<file path="src/rtl/thor2022_rc_issue_pipe_pkg.sv">
// Shared types and defaults for the multi-lane Rc target translate / issue pipe.
package thor2022_rc_issue_pipe_pkg;

  localparam int unsigned LANES_DEF    = 2;
  localparam int unsigned PREGS_DEF    = 64;
  localparam int unsigned PW           = $clog2(PREGS_DEF);
  localparam int unsigned SP_AREG_DEF  = 31;
  localparam int unsigned SP_BASE_DEF  = 44;
  localparam int unsigned SP_BANKS_DEF = 4;
  localparam int unsigned LK_BASE_DEF  = 41;

  typedef enum logic [2:0] {
    RC_NONE = 3'd0,
    RC_R3   = 3'd1,
    RC_ST   = 3'd2,
    RC_JXX  = 3'd3,
    RC_SPF  = 3'd4,
    RC_RTS  = 3'd5
  } rc_cls_t;

  // One buffered group: physical target and write flag per lane.
  typedef struct packed {
    logic [LANES_DEF-1:0][PW-1:0] rc;
    logic [LANES_DEF-1:0]         wr;
  } rc_entry_t;

endpackage

</file>
<file path="src/rtl/thor2022_rc_xlate.sv">
// Single-lane combinational translate of a predecoded Rc selector to a physical
// register, with SP banking and link-register aliasing.
module thor2022_rc_xlate
  import thor2022_rc_issue_pipe_pkg::*;
#(
  parameter int unsigned SP_AREG  = SP_AREG_DEF,
  parameter int unsigned SP_BASE  = SP_BASE_DEF,
  parameter int unsigned SP_BANKS = SP_BANKS_DEF,
  parameter int unsigned LK_BASE  = LK_BASE_DEF
) (
  input  rc_cls_t       cls,
  input  logic [5:0]    fld,
  input  logic [2:0]    spsel,
  output logic [PW-1:0] rc_c,
  output logic          wr_c
);

  logic [PW-1:0] raw;
  logic          bankable;

  always_comb begin
    raw      = '0;
    bankable = 1'b0;
    wr_c     = 1'b0;
    case (cls)
      RC_R3: begin
        raw      = PW'(fld);
        bankable = 1'b1;
        wr_c     = 1'b1;
      end
      RC_ST: begin
        raw      = PW'(fld[4:0]);
        bankable = 1'b1;
      end
      RC_JXX: begin
        if (fld == 6'd29)      raw = PW'(LK_BASE);
        else if (fld == 6'd30) raw = PW'(LK_BASE + 1);
        else                   raw = PW'(fld[4:0]);
        wr_c = 1'b1;
      end
      RC_SPF: begin
        raw  = PW'(SP_AREG);
        wr_c = 1'b1;
      end
      RC_RTS: begin
        raw  = (fld[1:0] == 2'd0) ? '0 : PW'(40 + 32'(fld[1:0]));
        wr_c = 1'b1;
      end
      default: ;
    endcase
    rc_c = raw;
    if (bankable && raw == PW'(SP_AREG) && 32'(spsel) >= 1 && 32'(spsel) <= SP_BANKS)
      rc_c = PW'(SP_BASE + 32'(spsel) - 1);
    // Register 0 is the zero register: never a real write.
    if (rc_c == '0) wr_c = 1'b0;
  end

endmodule

</file>
<file path="src/rtl/thor2022_rc_issue_pipe.sv">
// Multi-lane Rc issue pipe: translate, WAW hazard check against a busy scoreboard,
// 2-entry output FIFO. Optional THOR_RC_STALLCNT_EN adds a saturating stall counter.
module thor2022_rc_issue_pipe
  import thor2022_rc_issue_pipe_pkg::*;
#(
  parameter int unsigned SP_AREG  = SP_AREG_DEF,
  parameter int unsigned SP_BASE  = SP_BASE_DEF,
  parameter int unsigned SP_BANKS = SP_BANKS_DEF,
  parameter int unsigned LK_BASE  = LK_BASE_DEF
) (
  input  logic                        clk_i,
  input  logic                        rst_i,
  input  logic                        flush_i,
  input  logic                        spsel_we_i,
  input  logic [2:0]                  spsel_i,
  input  logic                        in_valid_i,
  output logic                        in_ready_o,
  input  logic [LANES_DEF*3-1:0]      in_cls_i,
  input  logic [LANES_DEF*6-1:0]      in_fld_i,
  output logic                        out_valid_o,
  input  logic                        out_ready_i,
  output logic [LANES_DEF*PW-1:0]     out_rc_o,
  output logic [LANES_DEF-1:0]        out_wr_o,
  input  logic                        wb_v_i,
  input  logic [PW-1:0]               wb_reg_i,
  output logic [PREGS_DEF-1:0]        busy_o
`ifdef THOR_RC_STALLCNT_EN
  ,
  output logic [31:0]                 stall_cnt_o
`endif
);

  localparam int unsigned LANES = LANES_DEF;
  localparam int unsigned PREGS = PREGS_DEF;

  logic [2:0]            spsel_q;
  rc_entry_t [1:0]       ent_q, ent_n;
  logic [1:0]            cnt_q, cnt_n;
  logic [PREGS-1:0]      busy_q, busy_n, wb_clr;
  logic [PW-1:0]         x_rc [LANES];
  logic                  x_wr [LANES];
  rc_entry_t             grp;
  logic                  hazard, push, pop;

  for (genvar g = 0; g < LANES; g++) begin : g_lane
    thor2022_rc_xlate #(
      .SP_AREG (SP_AREG),
      .SP_BASE (SP_BASE),
      .SP_BANKS(SP_BANKS),
      .LK_BASE (LK_BASE)
    ) u_xlate (
      .cls  (rc_cls_t'(in_cls_i[g*3 +: 3])),
      .fld  (in_fld_i[g*6 +: 6]),
      .spsel(spsel_q),
      .rc_c (x_rc[g]),
      .wr_c (x_wr[g])
    );
  end

  // Younger lane wins an intra-group duplicate write.
  always_comb begin
    grp = '0;
    for (int unsigned i = 0; i < LANES; i++) begin
      grp.rc[i] = x_rc[i];
      grp.wr[i] = x_wr[i];
    end
    for (int unsigned i = 0; i < LANES; i++)
      for (int unsigned j = i + 1; j < LANES; j++)
        if (x_wr[i] && x_wr[j] && x_rc[i] == x_rc[j]) grp.wr[i] = 1'b0;
  end

  // WAW hazard; a write-back retiring this cycle already unblocks its register.
  // Invalid FIFO entries are held at zero, so no valid qualification is needed.
  always_comb begin
    wb_clr = '0;
    if (wb_v_i && wb_reg_i != '0) wb_clr[wb_reg_i] = 1'b1;
    hazard = 1'b0;
    for (int unsigned i = 0; i < LANES; i++) begin
      if (grp.wr[i]) begin
        if (busy_q[grp.rc[i]] && !wb_clr[grp.rc[i]]) hazard = 1'b1;
        for (int unsigned e = 0; e < 2; e++)
          for (int unsigned k = 0; k < LANES; k++)
            if (ent_q[e].wr[k] && ent_q[e].rc[k] == grp.rc[i]) hazard = 1'b1;
      end
    end
  end

  assign in_ready_o  = (cnt_q != 2'd2) && !hazard && !flush_i;
  assign push        = in_valid_i && in_ready_o;
  assign pop         = (cnt_q != 2'd0) && out_ready_i;
  assign out_valid_o = (cnt_q != 2'd0);
  assign out_rc_o    = ent_q[0].rc;
  assign out_wr_o    = ent_q[0].wr;
  assign busy_o      = busy_q;

  // FIFO next state: shift on pop, append at the first free slot.
  always_comb begin
    ent_n = ent_q;
    cnt_n = cnt_q;
    if (flush_i) begin
      ent_n = '0;
      cnt_n = 2'd0;
    end else begin
      if (pop) begin
        ent_n[0] = ent_q[1];
        ent_n[1] = '0;
        cnt_n    = cnt_q - 2'd1;
      end
      if (push) begin
        ent_n[cnt_n[0]] = grp;
        cnt_n           = cnt_n + 2'd1;
      end
    end
  end

  // Scoreboard: set from the departing group overrides a same-cycle clear.
  always_comb begin
    busy_n = busy_q & ~wb_clr;
    if (pop)
      for (int unsigned k = 0; k < LANES; k++)
        if (ent_q[0].wr[k]) busy_n[ent_q[0].rc[k]] = 1'b1;
  end

  always_ff @(posedge clk_i or negedge rst_i) begin
    if (!rst_i) begin
      spsel_q <= '0;
      ent_q   <= '0;
      cnt_q   <= '0;
      busy_q  <= '0;
    end else begin
      if (spsel_we_i) spsel_q <= spsel_i;
      ent_q  <= ent_n;
      cnt_q  <= cnt_n;
      busy_q <= busy_n;
    end
  end

`ifdef THOR_RC_STALLCNT_EN
  logic [31:0] stall_q;

  always_ff @(posedge clk_i or negedge rst_i) begin
    if (!rst_i) stall_q <= '0;
    else if (in_valid_i && !in_ready_o && !flush_i && stall_q != 32'hFFFF_FFFF)
      stall_q <= stall_q + 32'd1;
  end

  assign stall_cnt_o = stall_q;
`endif

endmodule

</file>
<file path="config.mk">
export PLATFORM = ihp-sg13g2
export DESIGN_NAME = thor2022_rc_issue_pipe
export DESIGN_NICKNAME = d
export VERILOG_FILES = /design/src/rtl/thor2022_rc_issue_pipe_pkg.sv /design/src/rtl/thor2022_rc_xlate.sv /design/src/rtl/thor2022_rc_issue_pipe.sv
export SDC_FILE = /design/constraint.sdc
export NUM_CORES = 1
export LEC_CHECK = 0
export ABC_CLOCK_PERIOD_IN_PS = 3050
export BUFFER_PORTS_ARGS = -buffer_cell sg13g2_buf_2
export CORE_MARGIN = 18
export CORE_UTILIZATION = 35
export CTS_BUF_LIST = sg13g2_buf_16
export DETAILED_ROUTE_END_ITERATION = 8
export PLACE_DENSITY = 0.54
export SKIP_CTS_REPAIR_TIMING = 1
export SYNTH_ARGS = -nofsm -noshare
export SYNTH_HDL_FRONTEND = slang
export SYNTH_HIERARCHICAL = 1
export SYNTH_SLANG_ARGS = --single-unit
</file>
<file path="constraint.sdc">
create_clock -name clk_i -period 3.05 [get_ports clk_i]
set_input_delay 0.61 -clock clk_i [delete_from_list [all_inputs] [get_ports clk_i]]
set_output_delay 0.61 -clock clk_i [all_outputs]
set_load 0.005 [all_outputs]
</file>
==> impl_results.md, run 1 <==
- Crit path time final: 3.360 ns
- RSZ-0062 raised after global routing: yes
- Total global-route track usage: 0.1071
- Half-perimeter wire length of the detailed placement result: 41410 um
- FF+latch count, synth: 97
- Area share of the leading cell type in the synthesized netlist: 0.2968
- Reg2Reg Depth: 21
- Height of the die: 249.9 um
- DR vias/cell: 6.930
- Number of CTS-inserted buffers: 17
- Violations in the final reports: fanout limit, setup timing
- Number of non-filler instances in the completed layout: 1426
- Detail Route Antenna Nets: 0
- CTS Root Buffer Type: buf_16
- Placeable core region: 45210 um2
- Critical Path Start Type: primary input
- Placement Cell Area: 18290 um2
- Worst-case vdd ir drop: 0.005251 V
- Clock tree from TritonCTS: done
- Worst Tran Pin Value: 0.7423 ns
- Fin nets: 1447
- Worst-case register-to-register setup slack: 0.30 ns
- GRT overflow: 0
- Core Rows: 56
- Max-fanout violation count: 1
- Routed wire length: 51340 um
- Final hold violations: 0
- Gpl congestion: 0.5406
- Maximum number of pins on one net before global-route repair: 17
- Post-route fraction of the period consumed by the critical path: 1.102
- Clk buf depth: 2
- Maximum clock rate: 0.2976 GHz
- Max Clock Skew: 0.01357 ns
- Kind of critical path: in2out
- Starting density of the core: 0.3541
- Initial antenna violation count: 0
- Netlist Area Pre-Place: 16010 um2
- Initial DRT Pass Iterations: 4
- Beginning of the worst register-to-register path: spsel_q[0]
- Clk sink count: 97
- Number of global-route vias before repair: 10030
- Count of input and output buffers: 113
- Fraction of layout instances using a drive strength above 1: 0.1599
- Post-Syn Area per Cell: 14.16 um2
- Endpoints failing setup: 29
- Clock transition time at the flip-flop clock pins of the worst setup and hold paths: 0.03 ns
- Ports: 114
- Number of design rule violations left after detail routing: 0
- Global-route wire length before repair: 74840 um
- Final Slew Violations: 0
- Cell count of the worst hold path: 2
- Relative area change from synthesis to final layout: 21.39%
- Number of H-tree branching levels: 4
- Crit path capture type: primary output
- Placed insts: 1388
- Commonest cells in the netlist: o21ai_1, dfrbpq_1, nand2_1
- Reg2Reg Capture Point: out_rc_o[11]
- Die Footprint: 62450 um2
- Number of antenna diodes: 0
- Endpoint, Worst Hold: busy_o[29]
- Part of the Yosys area used for sequential elements: 0.2968
- Synthesized net count: 1165
- Number of tap cells added at floorplan: 0
- Number of different library cells in the post-synthesis netlist: 37
- Number of max-cap violations: 0
- Cell area power density: 203.4 nW/um2
- Library cell occupying the most area in the post-synthesis netlist: dfrbpq_1
- Routed wire length per instance: 36.00 um
- Most instantiated flip-flop cell in the synthesis netlist: dfrbpq_1
- Synthesized instance count: 1131
- Count of synthesis-stage warnings from yosys: 5
- Highest fanout seen on the critical path: 7
- Leakage component of the power: 1704 nW
- Data arrival, critical path: 2.75 ns
- Run status: finished with violations
- Worst min-delay path startpoint: busy_o[29]
- Crit path setup slack, layout: -0.3103 ns
- Synth top area cells: dfrbpq_1, o21ai_1, mux4_1, a22oi_1, mux2_1
- Most common cell in the netlist: o21ai_1
- Slew Limit Headroom: 0.7040
- Die Span X: 249.9 um
- Vias post-DR: 9882
- Req. time, crit path: 2.44 ns
- Clock latency at the later pin of the worst-skew pair: 0.23 ns
- Number of fill cells in the layout: 2891
- Iteration-0 DRC count of the detailed router: 641
- Post-Layout Inst Area: 19440 um2
- Hold crit path type: reg2reg
==> stage by stage <==
step / utilization / setup TNS [ns] / power, mW / hold slack, ns / worst slack (ns)
3_3_place_gp: 0.4044 / -9.439 / 2.668 / 0.3289 / -0.3944
6_report: 0.4299 / -1.561 / 3.954 / 0.3245 / -0.3103
4_1_cts: 0.4233 / -4.216 / 3.925 / 0.3346 / -0.4477
3_5_place_dp: 0.4044 / -9.754 / 2.671 / 0.3259 / -0.4016
5_1_grt: 0.4299 / -7.813 / 4.072 / 0.3571 / -0.5140
2_1_floorplan: - / 0 / 2.348 / 0.2858 / 0.09343
==> critical path: stages <==
cell      delay [ns]
buf_16          0.05
xor2_1          0.11
nand4_1         0.19
o21ai_1         0.18
nor3_2          0.08
a221oi_1        0.19
buf_8           0.15
xor2_1          0.12
nor2_2          0.11
buf_8           0.10
nand3_1         0.08
a221oi_1        0.21
nor3_2          0.09
nor2_1          0.08
a221oi_1        0.11
buf_2           0.12
nor3_2          0.06
buf_2           0.10
==> placed cells by master (no fill, tap or decap), drive strengths merged, types with 26 or more instances in the layout <==
| master | instances |
|---|---|
| mux2 | 44 |
| and2 | 27 |
| buf | 408 |
| xor2 | 33 |
| nor4 | 27 |
| dfrbpq | 97 |
| nand2b | 45 |
| a22oi | 74 |
| xnor2 | 36 |
| nand2 | 79 |
| nor3 | 54 |
| mux4 | 26 |
| nor2 | 63 |
| inv | 53 |
| o21ai | 169 |
| a21oi | 52 |
| or2 | 27 |
==> how the worst max path moves through the flow <==
stage / cells past startpoint / slack, ns / from / to
2_1_floorplan: 16 / 0.09 / in_fld_i[0] / in_ready_o
3_3_place_gp: 18 / -0.39 / in_fld_i[1] / in_ready_o
3_5_place_dp: 18 / -0.40 / in_fld_i[1] / in_ready_o
4_1_cts: 18 / -0.45 / in_fld_i[1] / in_ready_o
5_1_grt: 21 / -0.51 / in_fld_i[1] / in_ready_o
6_report: 18 / -0.31 / in_fld_i[1] / in_ready_o
==> sequential cells by signal, summed over array words and instances, names as in the netlist <==
signal,cells
busy_o,64
ent_q,14
out_rc_o,12
spsel_q,3
cnt_q,2
out_wr_o,2
==> routing by layer <==
metal | GRT usage | vias to the layer above | routed length, um
Metal5 | 0 | - | 77
Metal4 | 0.009688 | 12 | 3825
Metal3 | 0.1792 | 438 | 23700
Metal2 | 0.2469 | 4707 | 23740
Metal1 | - | 4725 | -
==> layout make-up <==
type / count / area, um2 / share of cell area
multi-input combinational: 868 / 9827 / 0.5056
inverter: 38 / 208.7 / 0.01073
clock inverter: 15 / 81.65 / 0.004200
clock buffer: 17 / 771.1 / 0.03967
sequential: 97 / 4752 / 0.2445
timing repair buffer: 391 / 3798 / 0.1954
==> logic make-up after synthesis <==
kind of cell,after synthesis,synth area share
XOR/XNOR,69,0.06256
flip-flops,97,0.2968
multiplexers,70,0.1117
buffers and inverters,166,0.09679
AND/OR/NAND/NOR,411,0.2366
AO/OA/AOI/OAI,318,0.1954
==> power breakdown <==
group / total [mW] / internal [mW] / switching [mW]
combinational: 0.870 / 0.404 / 0.466
clock: 1.26 / 0.819 / 0.439
sequential: 1.82 / 1.78 / 0.0430
total: 3.95 / 3.00 / 0.948
Power figures use the tool's default switching activity.
==> inputs of run 2 (changes only) <==
--- a/config.mk
+++ b/config.mk
@@ -5,7 +5,7 @@
 export SDC_FILE = /design/constraint.sdc
 export NUM_CORES = 1
 export LEC_CHECK = 0
-export ABC_CLOCK_PERIOD_IN_PS = 3050
+export ABC_CLOCK_PERIOD_IN_PS = 3100
 export BUFFER_PORTS_ARGS = -buffer_cell sg13g2_buf_2
 export CORE_MARGIN = 18
 export CORE_UTILIZATION = 35
==> constraint.sdc (replaced) <==
create_clock -name clk_i -period 3.1 [get_ports clk_i]
set_input_delay 0.62 -clock clk_i [delete_from_list [all_inputs] [get_ports clk_i]]
set_output_delay 0.62 -clock clk_i [all_outputs]
set_load 0.005 [all_outputs]
==> run 2 against run 1 <==
Worst hold slack improved by 0.0024 ns; non-clock buffer count increased by 3; critical endpoint unchanged; the run still ends with fanout limit, setup timing unresolved; critical path type unchanged; total power decreased by 1.8%; clock skew decreased by 0.0050 ns; via count increased by 1.5%; clock-buffer cell count unchanged; sequential share of layout area decreased by 0.30 points; core utilization increased by 0.53 points.
==> impl_results.md, run 2 (same netlist as run 1, synthesis figures left out) <==
- Iteration-0 DRC count of the detailed router: 819 (+28%)
- Maximum clock rate: 0.2970 GHz
- Global-route wire length before repair: 73180 um (-2.2%)
- Clock tree from TritonCTS: done
- Detail Route Antenna Nets: 0 (unchanged)
- Slew Limit Headroom: 0.7117 (+0.007715)
- Max-fanout violation count: 1 (unchanged)
- Half-perimeter wire length of the detailed placement result: 40760 um (-1.6%)
- Endpoints failing setup: 9 (-69%)
- Cell count of the worst hold path: 2 (unchanged)
- Clk buf depth: 2 (unchanged)
- Post-route fraction of the period consumed by the critical path: 1.086
- Critical Path Start Type: primary input
- Routed wire length: 50680 um (-1.3%)
- Critical-path cell list: buf_16 > xor2_1 > nand4_1 > o21ai_1 > nor3_2 > a221oi_1 > buf_8 > buf_8 > xor2_1 > nor2_2 > buf_1 > nand3_1 > a21oi_1 > a22oi_1 > a21oi_2 > a221oi_1 > buf_2 > nor3_2 > buf_2
- Data arrival, critical path: 2.75 ns (about the same)
- Leakage component of the power: 1700 nW (-0.23%)
- Die Span X: 249.9 um (unchanged)
- Kind of critical path: in2out
- Worst-case vdd ir drop: 0.003553 V (-32%)
- Number of antenna diodes: 0 (unchanged)
- Worst Tran Pin Value: 0.7230 ns (-0.01934 ns)
- Endpoint, Worst Hold: busy_o[28]
- RSZ-0062 raised after global routing: yes
- Crit path capture type: primary output
- Core Rows: 56 (unchanged)
- Number of tap cells added at floorplan: 0 (unchanged)
- Final design utilization: 0.4352 (+0.005256)
- Max reg flops: 64 (unchanged)
- Starting density of the core: 0.3541 (unchanged)
- Vias post-DR: 10030 (+1.5%)
- Count of input and output buffers: 113 (unchanged)
- Number of design rule violations left after detail routing: 0 (unchanged)
- Placeable core region: 45210 um2 (unchanged)
- Cell area power density: 197.4 nW/um2 (-3.0%)
- Clk sink count: 97 (unchanged)
- Initial DRT Pass Iterations: 5 (+1)
- Crit path time final: 3.366 ns
- Violations in the final reports: fanout limit, setup timing
- Critical Path Slowest Stage Cell: o21ai_1
- Clock transition time at the flip-flop clock pins of the worst setup and hold paths: 0.03 ns (about the same)
- Placed insts: 1376 (-0.86%)
- Number of global-route vias before repair: 9795 (-2.4%)
- Relative area change from synthesis to final layout: 22.88%
- Maximum number of pins on one net before global-route repair: 17 (unchanged)
- Fraction of layout instances using a drive strength above 1: 0.1721 (+0.01226)
- Number of fill cells in the layout: 2854 (-1.3%)
- Tot Pwr: 3.883 mW (-1.8%)
- Number of max-cap violations: 0 (unchanged)
- Reg2Reg Depth: 20 (-4.8%)
- GRT overflow: 0 (unchanged)
- CTS Root Buffer Type: buf_16
- Run status: finished with violations
- Fin nets: 1450 (+0.21%)
- Worst min-delay path startpoint: busy_o[28]
- Crit path setup slack, layout: -0.2665 ns (+0.04381 ns)
- Final hold violations: 0 (unchanged)
- Clock latency at the later pin of the worst-skew pair: 0.22 ns (about the same)
- Beginning of the worst register-to-register path: spsel_q[0]
- Die Footprint: 62450 um2 (unchanged)
- Most common cell after layout, fill and taps aside: buf_1
- Hold crit path type: reg2reg
- Req. time, crit path: 2.48 ns (+0.04 ns)
- Delay of the slowest critical-path stage: 0.20 ns (about the same)
- Routed wire length per instance: 35.46 um (-1.5%)
- Number of H-tree branching levels: 4 (unchanged)
- Gpl congestion: 0.5404 (about the same)
- Total global-route track usage: 0.1048 (-0.002345)
- Max Clock Skew: 0.008565 ns (-0.005001 ns)
- DR vias/cell: 7.017 (+1.3%)
- Height of the die: 249.9 um (unchanged)
- Reg2Reg Capture Point: ent_q[23]
- Ports: 114 (unchanged)
- Worst-case register-to-register setup slack: 0.37 ns (+0.07 ns)
- Final Slew Violations: 0 (unchanged)
- Number of non-filler instances in the completed layout: 1429 (+0.21%)
- Number of CTS-inserted buffers: 17 (unchanged)
- Highest fanout seen on the critical path: 7 (unchanged)
- Initial antenna violation count: 0 (unchanged)
- Commonest cells after routing, fill and taps aside: buf_1, o21ai_1, buf_2, dfrbpq_1, a22oi_1
-- run 2: changes by cell type in the layout (fill, tap and decap cells not counted), sizes merged --
cell | previous run | this run
buf | 408 | 411
-- run 2: stage by stage --
| step | hold slack (ns) | setup WS, ns | setup TNS, ns | area (um2) |
|---|---|---|---|---|
| after floorplan | 0.2858 | 0.1234 | 0 | 16010 |
| after global placement | 0.3268 | -0.3944 | -9.865 | 18110 |
| after detailed placement | 0.3226 | -0.4342 | -11.25 | 18110 |
| final | 0.3269 | -0.2665 | -0.3952 | 19680 |
| after CTS | 0.3307 | -0.4577 | -4.769 | 18960 |
| after global routing | 0.3617 | -0.4386 | -5.423 | 19680 |
-- run 2: worst max-delay path by stage --
stage           startpoint          to  slack (ns)  cells past startpoint
2_1_floorplan  in_fld_i[0]  in_ready_o        0.12                     16
3_3_place_gp   in_fld_i[1]  in_ready_o       -0.39                     20
3_5_place_dp   in_fld_i[1]  in_ready_o       -0.43                     19
4_1_cts        in_fld_i[1]  in_ready_o       -0.46                     19
5_1_grt        in_fld_i[1]  in_ready_o       -0.44                     19
6_report       in_fld_i[1]  in_ready_o       -0.27                     19
-- run 2: power by group --
group / total, mW / internal [mW] / switching [mW]
Sequential: 1.80 / 1.75 / 0.0421
Combinational: 0.868 / 0.408 / 0.459
Clock: 1.22 / 0.806 / 0.413
-- run 2: critical path: cells and delay by family --
kind	cells	cell delay [ns]
AND/OR/NAND/NOR	5	0.45
XOR/XNOR	2	0.27
AO/OA/AOI/OAI	6	0.83
buffers and inverters	6	0.58
-- run 2: area by class of cell --
cell class	instances	area, um2	area share
Inverter	38	210.5	0.01070
Sequential cell	97	4752	0.2415
Clock inverter	15	81.65	0.004150
Timing Repair Buffer	394	3946	0.2006
Clock buffer	17	771.1	0.03919
Multi-Input combinational cell	868	9914	0.5039
-- run 2: routing by layer --
metal	vias up	wire length (um)	track usage
Metal3	478	23190	0.1721
Metal4	16	3724	0.009060
Metal1	4744	-	-
Metal5	-	181	0.001004
Metal2	4790	23580	0.2447
==> inputs of run 3 (changes only) <==
--- a/config.mk
+++ b/config.mk
@@ -7,12 +7,14 @@
 export LEC_CHECK = 0
 export ABC_CLOCK_PERIOD_IN_PS = 3100
 export BUFFER_PORTS_ARGS = -buffer_cell sg13g2_buf_2
+export CORE_ASPECT_RATIO = 0.8
 export CORE_MARGIN = 18
 export CORE_UTILIZATION = 35
 export CTS_BUF_LIST = sg13g2_buf_16
 export DETAILED_ROUTE_END_ITERATION = 8
 export PLACE_DENSITY = 0.54
 export SKIP_CTS_REPAIR_TIMING = 1
+export SLEW_MARGIN = 10
 export SYNTH_ARGS = -nofsm -noshare
 export SYNTH_HDL_FRONTEND = slang
 export SYNTH_HIERARCHICAL = 1
==> run 3 against run 2 <==
Sequential cell count is the same; setup slack worse by 0.058 ns; final area is 1.4% lower; sequential power about the same; clock-buffer cell count did not move; global-route usage increased by 0.097 points; total power up 0.23%; worst hold slack about the same; critical path depth stayed put; non-clock buffer count fell by 1; critical path type unchanged; die area grew 0.15%; the run still ends with fanout limit, setup timing unresolved.
==> impl_results.md, run 3 (same netlist as run 1, synthesis figures left out) <==
- Run status: finished with violations
- Global-route wire length before repair: 75020 um (+2.5%)
- Busiest layer in global routing: Metal2
- Die Footprint: 62540 um2 (+0.15%)
- Req. time, crit path: 2.48 ns (about the same)
- Vias post-DR: 9933 (-0.95%)
- Kind of critical path: in2out
- Final design utilization: 0.4301 (-0.005011)
- Reg2Reg Capture Point: out_wr_o[1]
- Height of the die: 227.3 um (-9.0%)
- Routed wire length: 51460 um (+1.5%)
- Relative area change from synthesis to final layout: 21.12%
- Final hold violations: 0 (unchanged)
- Commonest cells after routing, fill and taps aside: buf_1, o21ai_1, buf_2, dfrbpq_1, nand2_1
- Core Rows: 50 (-11%)
- Worst-case vdd ir drop: 0.004647 V (+31%)
- Crit path setup slack, layout: -0.3244 ns (-0.05794 ns)
- RSZ-0062 raised after global routing: yes
- GRT overflow: 0 (unchanged)
- Endpoints failing setup: 29 (+20)
- Initial DRT Pass Iterations: 5 (unchanged)
- Hold crit path type: reg2reg
- DR vias/cell: 6.956 (-0.88%)
- Critical Path Start Type: primary input
- Total negative slack for setup checks: -1.512 ns (-1.117 ns)
- Worst Tran Pin Value: 0.6500 ns (-0.07294 ns)
- Placement Cell Area: 18190 um2 (+0.47%)
- Cell area power density: 200.7 nW/um2 (+1.7%)
- Number of antenna diodes: 0 (unchanged)
- Number of global-route vias before repair: 9862 (+0.68%)
- Placed insts: 1380 (+0.29%)
- Initial antenna violation count: 0 (unchanged)
- Number of CTS-inserted buffers: 17 (unchanged)
- Data arrival, critical path: 2.80 ns (+0.05 ns)
- Tot Pwr: 3.892 mW (+0.23%)
- Violations in the final reports: fanout limit, setup timing
- Reg2Reg Depth: 20 (unchanged)
- Number of non-filler instances in the completed layout: 1428 (-0.070%)
- Slew Limit Headroom: 0.7408 (+0.02909)
- Routed wire length per instance: 36.03 um (+1.6%)
- Endpoint, Worst Hold: busy_o[58]
- Maximum clock rate: 0.2920 GHz (-1.7%)
- Placeable core region: 45090 um2 (-0.28%)
- Gpl congestion: 0.5277 (-2.4%)
- Worst-case register-to-register setup slack: 0.35 ns (-0.02 ns)
- Leakage component of the power: 1701 nW (about the same)
- Count of input and output buffers: 113 (unchanged)
- Highest fanout seen on the critical path: 8 (+1)
- Clk buf depth: 2 (unchanged)
- Ports: 114 (unchanged)
- Fin nets: 1449 (-0.069%)
- Half-perimeter wire length of the detailed placement result: 41720 um (+2.4%)
- Starting density of the core: 0.3551 (+0.0009976)
- Most common cell after layout, fill and taps aside: buf_1
- Max-fanout violation count: 1 (unchanged)
- Crit path capture type: primary output
- Number of design rule violations left after detail routing: 0 (unchanged)
- Detail Route Antenna Nets: 0 (unchanged)
- Metal2 demand-to-capacity share in global routing: 0.2405 (-0.004207)
- Maximum number of pins on one net before global-route repair: 17 (unchanged)
- Clock latency at the later pin of the worst-skew pair: 0.23 ns (about the same)
- Post-Layout Inst Area: 19390 um2 (-1.4%)
- Clock transition time at the flip-flop clock pins of the worst setup and hold paths: 0.03 ns (about the same)
- Number of max-cap violations: 0 (unchanged)
- Number of fill cells in the layout: 2875 (+0.74%)
- Die Span X: 275.1 um (+10%)
- Fraction of Metal3 tracks used by global routing: 0.1840 (+0.01192)
- Number of H-tree branching levels: 4 (unchanged)
- Total global-route track usage: 0.1057 (+0.0009744)
- Iteration-0 DRC count of the detailed router: 687 (-16%)
- Post-route fraction of the period consumed by the critical path: 1.105 (+0.01869)
- Clock tree from TritonCTS: done
- Fraction of layout instances using a drive strength above 1: 0.1555 (-0.01669)
- Metal4 track utilization from global routing: 0.002576 (-0.006484)
- Crit path time final: 3.424 ns (+0.05794 ns)
- Worst min-delay path startpoint: busy_o[58]
- Max reg flops: 64 (unchanged)
- Final Slew Violations: 0 (unchanged)
- Beginning of the worst register-to-register path: spsel_q[0]
- Cell count of the worst hold path: 2 (unchanged)
- Clk sink count: 97 (unchanged)
- CTS Root Buffer Type: buf_16
- Number of tap cells added at floorplan: 0 (unchanged)
- Max Clock Skew: 0.01246 ns (+0.003890 ns)
[run 3: changes by cell type in the layout (fill, tap and decap cells not counted), sizes merged]
| cell | delta |
|---|---|
| buf | -1 |
[run 3: per-layer routing]
layer   vias up  wire (um)
Metal1     4736          -
Metal2     4742      23680
Metal3      437      24920
Metal4       18       2550
Metal5        -        312
[run 3: worst max path at each step]
stage                     start         end  slack, ns  depth (start not counted)
floorplan           in_fld_i[0]  in_ready_o       0.12                         16
global placement    in_fld_i[1]  in_ready_o      -0.42                         18
detailed placement  in_fld_i[1]  in_ready_o      -0.71                         19
CTS                 in_fld_i[1]  in_ready_o      -0.73                         19
global route        in_fld_i[1]  in_ready_o      -0.50                         20
finish              in_fld_i[0]  in_ready_o      -0.32                         19
[run 3: layout make-up]
cell class,instances,area (um2),share of cell area
Timing Repair Buffer,393,3801,0.1960
Clock inverter,15,81.65,0.004210
Sequential cell,97,4752,0.2450
Multi-Input combinational cell,868,9780,0.5043
Clock buffer,17,771.1,0.03976
Inverter,38,208.7,0.01076
[run 3: critical path: stages]
cell,delay (ns)
buf_16,0.06
buf_1,0.13
o21ai_1,0.11
a21o_1,0.14
o21ai_1,0.10
nor3_2,0.13
a21oi_1,0.13
buf_8,0.13
buf_2,0.09
mux4_1,0.21
mux2_1,0.13
o21ai_1,0.07
nand2b_1,0.11
nor3_1,0.15
nor2_1,0.07
a221oi_1,0.17
buf_2,0.13
nor3_2,0.04
buf_2,0.09
[run 3: stage by stage]
stage          worst slack, ns  hold slack [ns]
2_1_floorplan           0.1234           0.2858
3_3_place_gp           -0.4170           0.3243
3_5_place_dp           -0.7122           0.3182
4_1_cts                -0.7275           0.3286
5_1_grt                -0.5031           0.3461
6_report               -0.3244           0.3271
[run 3: power by group]
part | total [mW] | switching, mW | internal, mW
Clock | 1.23 | 0.423 | 0.806
Sequential | 1.79 | 0.0384 | 1.75
Combinational | 0.870 | 0.468 | 0.402
